[config.mk]
export PLATFORM = asap7
export DESIGN_NAME = array_reader
export DESIGN_NICKNAME = d
export VERILOG_FILES = /design/src/rtl/array_reader.sv
export SDC_FILE = /design/constraint.sdc
export NUM_CORES = 1
export LEC_CHECK = 0
export ABC_AREA = 1
export BUFFER_PORTS_ARGS = -buffer_cell BUFx2_ASAP7_75t_R
export CAP_MARGIN = 10
export CORE_MARGIN = 1.2
export CORE_UTILIZATION = 25
export CORNER = WC
export CTS_CLUSTER_SIZE = 28
export DETAILED_ROUTE_END_ITERATION = 10
export PLACE_DENSITY = 0.49
export SYNTH_ARGS = -nofsm -noshare
export SYNTH_HDL_FRONTEND = slang
export SYNTH_SLANG_ARGS = --single-unit
[constraint.sdc]
# times in ps, capacitances in fF
create_clock -name clk -period 487 [get_ports clk]
set_clock_uncertainty 20 [all_clocks]
set_input_delay 0 -clock clk [delete_from_list [all_inputs] [get_ports clk]]
set_output_delay 0 -clock clk [all_outputs]
set_load 1 [all_outputs]
[src/rtl/array_reader.sv]
// Burst reader: walks a combinational-read array from a start address and streams
// the words out through a 2-entry FIFO with valid/ready flow control.
module array_reader #(
   parameter int ADDR_W = 12,
   parameter int DATA_W = 32
) (
   input  logic              clk,
   input  logic              rst,
   input  logic              cmd_valid,
   output logic              cmd_ready,
   input  logic [ADDR_W-1:0] cmd_addr,
   input  logic [ADDR_W:0]   cmd_len,
   output logic [ADDR_W-1:0] r_addr,
   input  logic [DATA_W-1:0] r_data,
   output logic              out_valid,
   input  logic              out_ready,
   output logic [DATA_W-1:0] out_data,
   output logic              out_last,
   output logic              busy,
   output logic              done
);

   typedef enum logic [1:0] {S_IDLE, S_FETCH, S_DRAIN} state_t;

   localparam logic [ADDR_W-1:0] PTR_ONE = {{(ADDR_W-1){1'b0}}, 1'b1};
   localparam logic [ADDR_W:0]   LEN_ONE = {{ADDR_W{1'b0}}, 1'b1};

   state_t              r_state;
   state_t              w_state_nxt;
   logic [ADDR_W-1:0]   r_ptr;
   logic [ADDR_W:0]     r_remaining;
   logic                r_done;
   logic [DATA_W-1:0]   r_fifo_data [2];
   logic [1:0]          r_fifo_last;
   logic                r_rd_idx;
   logic                r_wr_idx;
   logic [1:0]          r_count;

   logic                w_accept;
   logic                w_fetch;
   logic                w_pop;
   logic                w_head_last;
   logic                w_done_nxt;

   assign out_valid   = (r_count != 2'd0);
   assign w_pop       = out_valid && out_ready;
   assign w_head_last = r_fifo_last[r_rd_idx];
   assign out_data    = out_valid ? r_fifo_data[r_rd_idx] : '0;
   assign out_last    = out_valid && w_head_last;
   assign r_addr      = r_ptr;
   assign done        = r_done;

   always_ff @(posedge clk or negedge rst) begin
      if (!rst) r_state <= S_IDLE;
      else      r_state <= w_state_nxt;
   end

   // A fetch may refill the slot freed by a same-cycle pop, giving one word per cycle.
   always_comb begin
      w_state_nxt = r_state;
      w_accept    = 1'b0;
      w_fetch     = 1'b0;
      w_done_nxt  = 1'b0;
      cmd_ready   = 1'b0;
      busy        = 1'b1;
      unique case (r_state)
         S_IDLE: begin
            cmd_ready = 1'b1;
            busy      = 1'b0;
            if (cmd_valid) begin
               if (cmd_len != '0) begin
                  w_accept    = 1'b1;
                  w_state_nxt = S_FETCH;
               end else begin
                  w_done_nxt = 1'b1;
               end
            end
         end
         S_FETCH: begin
            w_fetch = (r_count != 2'd2) || w_pop;
            if (w_fetch && (r_remaining == LEN_ONE)) w_state_nxt = S_DRAIN;
         end
         S_DRAIN: begin
            if (w_pop && w_head_last) begin
               w_state_nxt = S_IDLE;
               w_done_nxt  = 1'b1;
            end
         end
         default: w_state_nxt = S_IDLE;
      endcase
   end

   always_ff @(posedge clk or negedge rst) begin
      if (!rst) begin
         r_ptr       <= '0;
         r_remaining <= '0;
         r_done      <= 1'b0;
      end else begin
         r_done <= w_done_nxt;
         if (w_accept) begin
            r_ptr       <= cmd_addr;
            r_remaining <= cmd_len;
         end else if (w_fetch) begin
            r_ptr       <= r_ptr + PTR_ONE;
            r_remaining <= r_remaining - LEN_ONE;
         end
      end
   end

   always_ff @(posedge clk or negedge rst) begin
      if (!rst) begin
         r_fifo_data[0] <= '0;
         r_fifo_data[1] <= '0;
         r_fifo_last    <= '0;
         r_rd_idx       <= 1'b0;
         r_wr_idx       <= 1'b0;
         r_count        <= '0;
      end else begin
         if (w_fetch) begin
            r_fifo_data[r_wr_idx] <= r_data;
            r_fifo_last[r_wr_idx] <= (r_remaining == LEN_ONE);
            r_wr_idx              <= ~r_wr_idx;
         end
         if (w_pop) r_rd_idx <= ~r_rd_idx;
         unique case ({w_fetch, w_pop})
            2'b10:   r_count <= r_count + 2'd1;
            2'b01:   r_count <= r_count - 2'd1;
            default: r_count <= r_count;
         endcase
      end
   end

endmodule

==> impl_metrics.json, run 1 <==
{
  "fin_tns_setup_ps": 0,
  "min_to": "r_remaining[0]$_DFFE_PN0P_",
  "post-place-ws_ps": 22.2,
  "fin_crit_sh": 0.963,
  "ys.warnings.count": 1,
  "p_int_mw": 0.763,
  "peakVddDrop_uv": 3750,
  "fin_ws_ps": 17.9,
  "tightest_slew_ps": 185,
  "slew_violations": 0,
  "setup_viol_count_final": 0,
  "die_h_um": 20.9,
  "clock_path_buffers": 2,
  "power.share.combinational": 0.594,
  "drc_errors": 0,
  "fmax_mhz": 2130,
  "finalWeightedCongestion": 0.515,
  "pwr-share-clk": 0.088,
  "placed_area_um2": 98.9,
  "timing.rr.end": "r_fifo_data[53]$_DFFE_PN0P_",
  "clk_latency_ps": 102,
  "grt_max_degree": 65,
  "r2r_cells": 8,
  "cts_buffers": 9,
  "ys_seq_area_frac": 0.433,
  "crit_path_start_kind": "register",
  "cp.arrival_ps": 524,
  "die_x_um": 20.9,
  "start_util": 0.253,
  "leakage_nw": 1130,
  "period_minus_slack_ps": 469,
  "routed_wl_mm": 2.05,
  "synth.distinct_cells": 27,
  "hp-start": "cmd_len[0]",
  "rsz0062_at_grt": "yes",
  "critPathKind": "register to register",
  "hp-class": "input port to register",
  "synth_area_per_cell_um2": 0.135,
  "status": "finished clean",
  "seq_power_share": 0.318,
  "cp_max_fo": 46,
  "finalHoldViolCount": 0,
  "netlist_area_um2": 85.8,
  "cap_violations": 0,
  "drt_first_pass_iters": 4,
  "port_buffers": 109,
  "ys_ff_latch": 98,
  "wl_m2_um": 856,
  "grtUsageTotal": 0.0575,
  "cts_num_sinks": 98,
  "rows": 68,
  "gr-total-overflow": 0,
  "root_buffer": "BUFx4",
  "nets": 1155,
  "vias": 6952,
  "fin_area_um2": 122,
  "areaGrowthSynthToFinish_pct": 41.8,
  "holdPathStages": 7,
  "ios": 110,
  "regToRegStartpoint": "r_state[1]$_DFFE_PN0P_",
  "switching_share": 0.394,
  "wl_m3_um": 996,
  "crit_required_ps": 542,
  "wl_per_cell_um": 1.66,
  "dp_hpwl_mm": 1.31,
  "wl_m4_um": 121,
  "first_global_vias": 6370,
  "r2r_slack_ps": 18,
  "powerDensity_nw_per_um2": 10400,
  "dieArea_um2": 438,
  "path_clk_slew_ps": 46,
  "crit_start": "r_state[1]$_DFFE_PN0P_",
  "drive_above_1_share": 0.493,
  "slew_headroom": 0.423,
  "tritoncts": "done",
  "grt_pass1_wl_mm": 3.20,
  "synthCells": 636,
  "ant_nets": 0,
  "h-tree-depth": 3,
  "viasPerCell": 5.63,
  "p_sw_mw": 0.498,
  "core_um2": 339,
  "diodes": 0,
  "end_kind": "register",
  "drt_first_iter_violations": 108
}
cells by family after synthesis:
family / Yosys count / synth area share
xor gates and xnor gates: 6 / 0.0112
and+or+nand+nor: 237 / 0.259
AOI/OAI and AO/OA: 152 / 0.196
DFF: 98 / 0.433
buffers and inverters: 142 / 0.0996
other: 1 / 0.000510
cell usage in the layout (no fill, tap or decap), types with 3 or more instances in the layout:
cell type / synthesis / layout
AO21x1: 4 / 4
INVx2: 2 / 3
AOI21x1: 22 / 22
DFFASRHQNx1: 98 / 98
BUFx4: 0 / 10
AND3x1: 5 / 5
NOR2x1: 44 / 44
BUFx2: 52 / 402
AND2x2: 5 / 5
INVx1: 76 / 75
OR3x1: 8 / 8
AOI22x1: 4 / 4
XOR2x2: 4 / 4
OA211x2: 33 / 33
OAI21x1: 25 / 25
NAND2x1: 151 / 150
TIEHIx1: 1 / 98
OA21x2: 63 / 63
BUFx6f: 4 / 6
NAND3x1: 18 / 18
per-stage QoR:
| stage | std cells | hold slack, ps | utilization | power, mW |
|---|---|---|---|---|
| 2_1_floorplan | 733 | -48.2 | - | 0.976 |
| 3_3_place_gp | 935 | 17.2 | 0.292 | 1.06 |
| 3_5_place_dp | 935 | 17.8 | 0.292 | 1.07 |
| 4_1_cts | 1144 | -95.9 | 0.339 | 1.25 |
| 5_1_grt | 1235 | -0.902 | 0.359 | 1.33 |
| 6_report | 1235 | 7.59 | 0.359 | 1.26 |
flip-flops by register name, indices dropped and copies added, names as in the netlist:
name and count:
r_remaining 13, r_rd_idx 1, r_fifo_data 64, r_fifo_last 2, r_count 2, done 1, r_state 2, r_wr_idx 1
r_addr 12
power by group through the flow:
| stage | registers, mW | logic, mW | clock network, mW |
|---|---|---|---|
| detailed placement | 0.407 | 0.659 | 0 |
| CTS | 0.402 | 0.736 | 0.114 |
| finish | 0.401 | 0.750 | 0.111 |
| floorplan | 0.404 | 0.572 | 0 |
| global route | 0.408 | 0.801 | 0.120 |
| global placement | 0.408 | 0.657 | 0 |
worst max-delay path: stages, from the launching register on:
cell and delay [ps]:
DFFASRHQNx1 111, INVx1 26, NOR2x1 28, OAI21x1 30, INVx2 34, NAND2x1 30
BUFx6f 73, OA21x2 54, BUFx2 26
final cells by class:
class | instances | area [um2]
timing repair buffer | 414 | 31.0
multi-input combinational | 395 | 40.1
clock buffer | 11 | 1.30
tap | 136 | 3.97
tie | 98 | 4.29
sequential | 98 | 37.1
clock inverter | 5 | 0.437
fill | 1725 | 217
inverter | 78 | 3.46
layer usage:
metal  global-route usage  vias up  part of all wire
M1                      -     2816                 -
M2                  0.131     3828              0.42
M3                  0.114      238              0.49
M4                 0.0173       67             0.059
M5                 0.0186        3             0.034
M6                      0        0            0.0024
M7                      0        -                 0
synth_stat cells:
library cell,number,area (um2)
BUFx2,52,3.79
INVx1,76,3.32
AND4x1,1,0.102
OA211x2,33,3.85
NAND2x1,151,13.2
BUFx3,7,0.612
OR3x1,8,0.700
AND2x2,5,0.437
AOI21x1,22,2.57
OR4x1,2,0.204
AOI22x1,4,0.583
NOR3x1,2,0.321
OAI22x1,1,0.146
XOR2x2,4,0.642
OA21x2,63,6.43
INVx2,2,0.117
BUFx4f,1,0.117
OAI21x1,25,2.92
DFFASRHQNx1,98,37.1
AND3x1,5,0.437
NOR2x1,44,3.85
TIEHIx1,1,0.0437
XNOR2x2,2,0.321
AND3x2,1,0.102
NAND3x1,18,2.89
BUFx6f,4,0.583
AO21x1,4,0.350
timing repair:
item,CTS,global route
endpoints found under the setup margin,27,46
setup buffers,0,1
hold buffers,193,90
endpoints found under the hold margin,194,43
gates cloned,0,0
how the worst max path moves through the flow:
stage,to,cells past startpoint,slack [ps]
detailed placement,r_addr[2]$_DFFE_PN0P_,9,22
global placement,r_addr[2]$_DFFE_PN0P_,9,27
CTS,r_addr[4]$_DFFE_PN0P_,9,6
finish,r_fifo_data[53]$_DFFE_PN0P_,8,18
floorplan,r_fifo_data[21]$_DFFE_PN0P_,7,68
global route,r_fifo_data[42]$_DFFE_PN0P_,8,-6
Power figures use the tool's default switching activity.
==> inputs of run 2 (changes only) <==
Settings changed: ABC_AREA 1 to not set.
==> run 2 against run 1 <==
Compared with the run above: worst hold slack worse by 0.34 ps; maximum frequency is 0.14% lower; clock power hardly changed; first-iteration DRC count is 13% higher; critical path depth is 2 lower; combinational power is 23% lower; register-to-register slack hardly changed; non-clock buffer count is 33 lower.
==> impl_metrics.json, run 2 <==
{
  "yosys.area_share.simple": 0.198,
  "place_inst": 863,
  "synth.distinct_cells": 28,
  "crit_path_start_kind": "register",
  "powerDensity_nw_per_um2": 9390,
  "drc_errors": 0,
  "min_to": "r_addr[1]$_DFFE_PN0P_",
  "synth-main-ff-cell": "DFFASRHQNx1",
  "synth_commonest_cells": "NAND2x1, DFFASRHQNx1, BUFx2",
  "critPathKind": "register to register",
  "tritoncts": "done",
  "hp-start": "cmd_addr[1]",
  "crit_chain": "INVx1 > AND2x2 > AND2x2 > AND4x1 > AO221x1 > BUFx2",
  "total_power_mw": 1.06,
  "synthCells": 576,
  "largest_register_ffs": 64,
  "first_global_vias": 6133,
  "synth_comb_area_leader": "compound AO/OA/AOI/OAI gates",
  "cp.arrival_ps": 523,
  "holdWs_ps": 7.26,
  "areaGrowthSynthToFinish_pct": 41.5,
  "clock_path_buffers": 2,
  "routed_wl_mm": 1.99,
  "diodes": 0,
  "hp-class": "input port to register",
  "finalWeightedCongestion": 0.515,
  "clk_latency_ps": 101,
  "core_um2": 313,
  "slew_headroom": 0.516,
  "end_kind": "register",
  "peakVddDrop_uv": 3610,
  "ys_seq_area_frac": 0.465,
  "path_clk_slew_ps": 51,
  "cts_buffers": 9,
  "multi_input_area_um2": 34.6,
  "drt_first_pass_iters": 3,
  "h-tree-depth": 3,
  "holdPathStages": 6,
  "ios": 110,
  "die_x_um": 20.3,
  "seq_area_um2": 37.1,
  "critPathBufInv": 2,
  "nets": 1055,
  "synthAdderAreaFrac": 0,
  "dieArea_um2": 411,
  "leakage_nw": 1100,
  "crit_required_ps": 540,
  "viasPerCell": 5.93,
  "port_buffers": 109,
  "synth-compound-area-share": 0.231,
  "dp_hpwl_mm": 1.28,
  "layout_commonest_cell": "BUFx2",
  "grt_pass1_wl_mm": 3.12,
  "setup_viol_count_final": 0,
  "cts_num_sinks": 98,
  "rsz0062_at_grt": "no",
  "cp_max_fo": 18,
  "critical_path.slowest_cell": "DFFASRHQNx1",
  "vias": 6694,
  "regMostFlops": "r_fifo_data",
  "netlist_area_um2": 80.0,
  "regToRegStartpoint": "r_state[0]$_DFFE_PN0P_",
  "fmax_mhz": 2130,
  "finalHoldViolCount": 0,
  "tightest_slew_ps": 155,
  "stdcell_count": 1129,
  "wl_per_cell_um": 1.76,
  "gr-total-overflow": 0,
  "slowest_delay_ps": 119,
  "fin_util": 0.362,
  "status": "finished clean",
  "fin_tns_setup_ps": 0,
  "grt_max_degree": 50,
  "die_h_um": 20.3,
  "r2r_slack_ps": 17,
  "ys_ff_latch": 98,
  "period_minus_slack_ps": 470,
  "path_delay_family": "simple AND/OR/NAND/NOR gates",
  "ys.warnings.count": 1,
  "fillCellCount": 1607,
  "timing.rr.end": "r_addr[9]$_DFFE_PN0P_",
  "final_cell_mix": "BUFx2, NAND2x1, DFFASRHQNx1, TIEHIx1, INVx1",
  "root_buffer": "BUFx4",
  "synthArstFlopShare": 1.00,
  "drt_first_iter_violations": 122,
  "start_util": 0.256,
  "synthXorXnorAreaFrac": 0.00401,
  "yosys.area.top_type": "DFFASRHQNx1",
  "fin_crit_sh": 0.965,
  "path_common_cell": "AND2x2",
  "cap_violations": 0,
  "synthTopCellsByArea": "DFFASRHQNx1, NAND2x1, BUFx2, OAI21x1, OA211x2",
  "slew_violations": 0,
  "synth_top_area_frac": 0.465,
  "synth_area_per_cell_um2": 0.139,
  "rows": 65,
  "grtUsageTotal": 0.0589,
  "r2r_cells": 6,
  "drive_above_1_share": 0.495,
  "ant_nets": 0,
  "yosysMostFrequentCell": "NAND2x1"
}
run 2: worst max path at each step:
stage,from,to,cells past startpoint
after detailed placement,r_state[0]$_DFFE_PN0P_,r_fifo_data[55]$_DFFE_PN0P_,6
after global routing,r_rd_idx$_DFFE_PN0P_,out_data[5],4
after CTS,r_state[0]$_DFFE_PN0P_,r_fifo_data[42]$_DFFE_PN0P_,7
after floorplan,r_state[0]$_DFFE_PN0P_,r_fifo_data[56]$_DFFE_PN0P_,7
final,r_state[0]$_DFFE_PN0P_,r_addr[9]$_DFFE_PN0P_,6
after global placement,r_state[0]$_DFFE_PN0P_,r_fifo_data[57]$_DFFE_PN0P_,6
run 2: area by class of cell:
type	instances	area share
flip-flops and latches	98	0.328
multi-input cells	343	0.306
repair buffers	381	0.251
tie cells	98	0.0379
well taps	130	0.0335
inverters	63	0.0244
clock buffers	10	0.00966
clock inverters	6	0.00954
run 2: logic make-up (layout without fill, tap and decap cells):
family | after synthesis | after routing
XOR/XNOR | 2 | 2
AND/OR/NAND/NOR | 176 | 176
other | 1 | 98
AO/OA/AOI/OAI | 165 | 165
flip-flops | 98 | 98
buffers and inverters | 134 | 460
run 2: layer usage:
layer / track usage / routed length (um) / up-vias
M7: 0 / 0 / -
M6: 0 / 0 / 0
M5: 0.0151 / 54 / 0
M4: 0.0188 / 171 / 46
M3: 0.113 / 943 / 278
M2: 0.140 / 821 / 3719
M1: - / - / 2651
run 2: worst min-delay path, stage by stage:
cell and delay [ps]:
BUFx2 23, BUFx2 26, BUFx2 26, OA21x2 34
BUFx2 26, OA21x2 23
run 2: per-stage QoR:
stage,setup WS (ps),instance area [um2]
floorplan,45.2,84.2
global placement,30.2,92.6
detailed placement,24.1,92.6
CTS,4.41,108
global route,2.20,113
finish,17.3,113
run 2: report_power, final:
group	internal, mW	total (mW)	switching, mW
Clock	0.0396	0.114	0.0747
Sequential	0.301	0.368	0.0674
Combinational	0.311	0.580	0.268
run 2: timing repair:
item                                    in CTS  in global routing
setup buffers                                0                  1
endpoints found under the hold margin      143                 31
hold buffers                               179                 70
endpoints found under the setup margin       0                 54
==> inputs of run 3 (changes only) <==
==> constraint.sdc (replaced) <==
# times in ps, capacitances in fF
create_clock -name clk -period 487 [get_ports clk]
set_clock_uncertainty 20 [all_clocks]
set_input_delay 24.35 -clock clk [delete_from_list [all_inputs] [get_ports clk]]
set_output_delay 24.35 -clock clk [all_outputs]
set_load 1 [all_outputs]
==> run 3 against run 2 <==
Compared with the run above: combinational power hardly changed; largest power group unchanged; worst setup slack worse by 1.6 ps; sequential share of layout area rose by 0.83 points; routed wire length down 3.3%.
==> impl_metrics.json, run 3 (synthesized netlist as in run 2, its figures left out) <==
{
  "clk_latency_ps": 102,
  "fmax_mhz": 2120,
  "regMostFlops": "r_fifo_data",
  "tightest_slew_ps": 172,
  "dp_hpwl_mm": 1.30,
  "core_um2": 313,
  "pwr-share-clk": 0.104,
  "drt_first_iter_violations": 137,
  "nets": 1016,
  "ios": 110,
  "path_clk_slew_ps": 51,
  "r2r_cells": 7,
  "clock_path_buffers": 2,
  "h-tree-depth": 3,
  "die_x_um": 20.3,
  "setup_viol_count_final": 0,
  "fillCellCount": 1592,
  "fin_tns_setup_ps": 0,
  "grt_pass1_wl_mm": 3.03,
  "viasPerCell": 5.99,
  "regToRegStartpoint": "r_state[0]$_DFFE_PN0P_",
  "power.share.combinational": 0.549,
  "endpoint": "r_fifo_data[54]$_DFFE_PN0P_",
  "end_kind": "register",
  "leakage_nw": 1060,
  "drt_first_pass_iters": 4,
  "peakVddDrop_uv": 3000,
  "crit_required_ps": 535,
  "fin_area_um2": 110,
  "rows": 65,
  "holdWs_ps": 3.09,
  "cts_buffers": 9,
  "placed_area_um2": 93.1,
  "total_power_mw": 1.06,
  "r2r_slack_ps": 16,
  "cp_max_fo": 26,
  "ant_nets": 0,
  "fin_crit_sh": 0.968,
  "routed_wl_mm": 1.93,
  "slew_headroom": 0.463,
  "wl_m4_um": 158,
  "seq_power_share": 0.347,
  "root_buffer": "BUFx4",
  "stdcell_count": 1089,
  "powerDensity_nw_per_um2": 9580,
  "p_int_mw": 0.652,
  "drc_errors": 0,
  "seq_area_um2": 37.1,
  "fin_ws_ps": 15.7,
  "wl_m2_um": 818,
  "dieArea_um2": 411,
  "start_util": 0.256,
  "hp-class": "input port to register",
  "wl_per_cell_um": 1.77,
  "areaGrowthSynthToFinish_pct": 38.0,
  "wl_m3_um": 900,
  "crit_start": "r_state[0]$_DFFE_PN0P_",
  "switching_share": 0.382,
  "status": "finished clean",
  "vias": 6520,
  "timing.rr.end": "r_fifo_data[54]$_DFFE_PN0P_",
  "multi_input_area_um2": 34.6,
  "largest_register_ffs": 64,
  "p_sw_mw": 0.404,
  "diodes": 0,
  "period_minus_slack_ps": 471,
  "grtUsageTotal": 0.0570,
  "cts_num_sinks": 98,
  "post-place-ws_ps": 42.4,
  "critPathKind": "register to register",
  "die_h_um": 20.3,
  "drive_above_1_share": 0.474,
  "finalHoldViolCount": 0,
  "fin_util": 0.353,
  "cp.arrival_ps": 519,
  "final_cell_mix": "BUFx2, NAND2x1, DFFASRHQNx1, TIEHIx1, INVx1",
  "grt_max_degree": 46,
  "slew_violations": 0,
  "place_inst": 868,
  "gr-total-overflow": 0,
  "port_buffers": 109,
  "finalWeightedCongestion": 0.521,
  "tritoncts": "done",
  "first_global_vias": 6029,
  "cap_violations": 0,
  "crit_path_start_kind": "register",
  "layout_commonest_cell": "BUFx2"
}
[run 3: final cells by class]
cell class                      count  area share
Clock buffer                       10      0.0102
Clock inverter                      5     0.00687
Inverter                           63      0.0250
Multi-Input combinational cell    343       0.314
Sequential cell                    98       0.337
Tap cell                          130      0.0344
Tie cell                           98      0.0388
Timing Repair Buffer              342       0.234
[run 3: worst max-delay path, cell delays in order, from the launching register on]
cell         delay, ps
DFFASRHQNx1        109
INVx1               34
AND2x2              53
AND3x1              52
BUFx3               83
NAND2x1             26
BUFx2               38
OAI21x1             11
[run 3: routing by layer]
metal | share of wire | vias to the layer above | GRT usage
M2 | 0.42 | 3627 | 0.138
M3 | 0.47 | 279 | 0.109
M4 | 0.082 | 42 | 0.0187
M6 | 0 | 0 | 0
M5 | 0.025 | 0 | 0.0135
M7 | 0 | - | 0
M1 | - | 2572 | -
[run 3: timing repair]
action,CTS,global route
hold buffers,178,25
setup buffers,3,0
endpoints found under the setup margin,32,47
gates cloned,0,0
endpoints found under the hold margin,133,16
[run 3: worst min-delay path by stage]
| stage | start | to | slack, ps | cells after the start |
|---|---|---|---|---|
| after floorplan | rst | done$_DFF_PN0_ | -24 | 0 |
| after global placement | cmd_len[7] | r_remaining[7]$_DFFE_PN0P_ | 41 | 3 |
| after detailed placement | cmd_len[7] | r_remaining[7]$_DFFE_PN0P_ | 41 | 3 |
| after CTS | cmd_addr[7] | r_addr[7]$_DFFE_PN0P_ | -45 | 3 |
| after global routing | out_ready | r_state[0]$_DFFE_PN0P_ | 0.4 | 5 |
| final | out_ready | r_state[0]$_DFFE_PN0P_ | 3 | 5 |
[run 3: power groups by stage]
stage,Combinational [mW],Clock [mW],Sequential [mW]
after global placement,0.522,0,0.378
after CTS,0.582,0.113,0.368
final,0.580,0.110,0.367
after floorplan,0.459,0,0.367
after detailed placement,0.524,0,0.377
after global routing,0.619,0.118,0.374
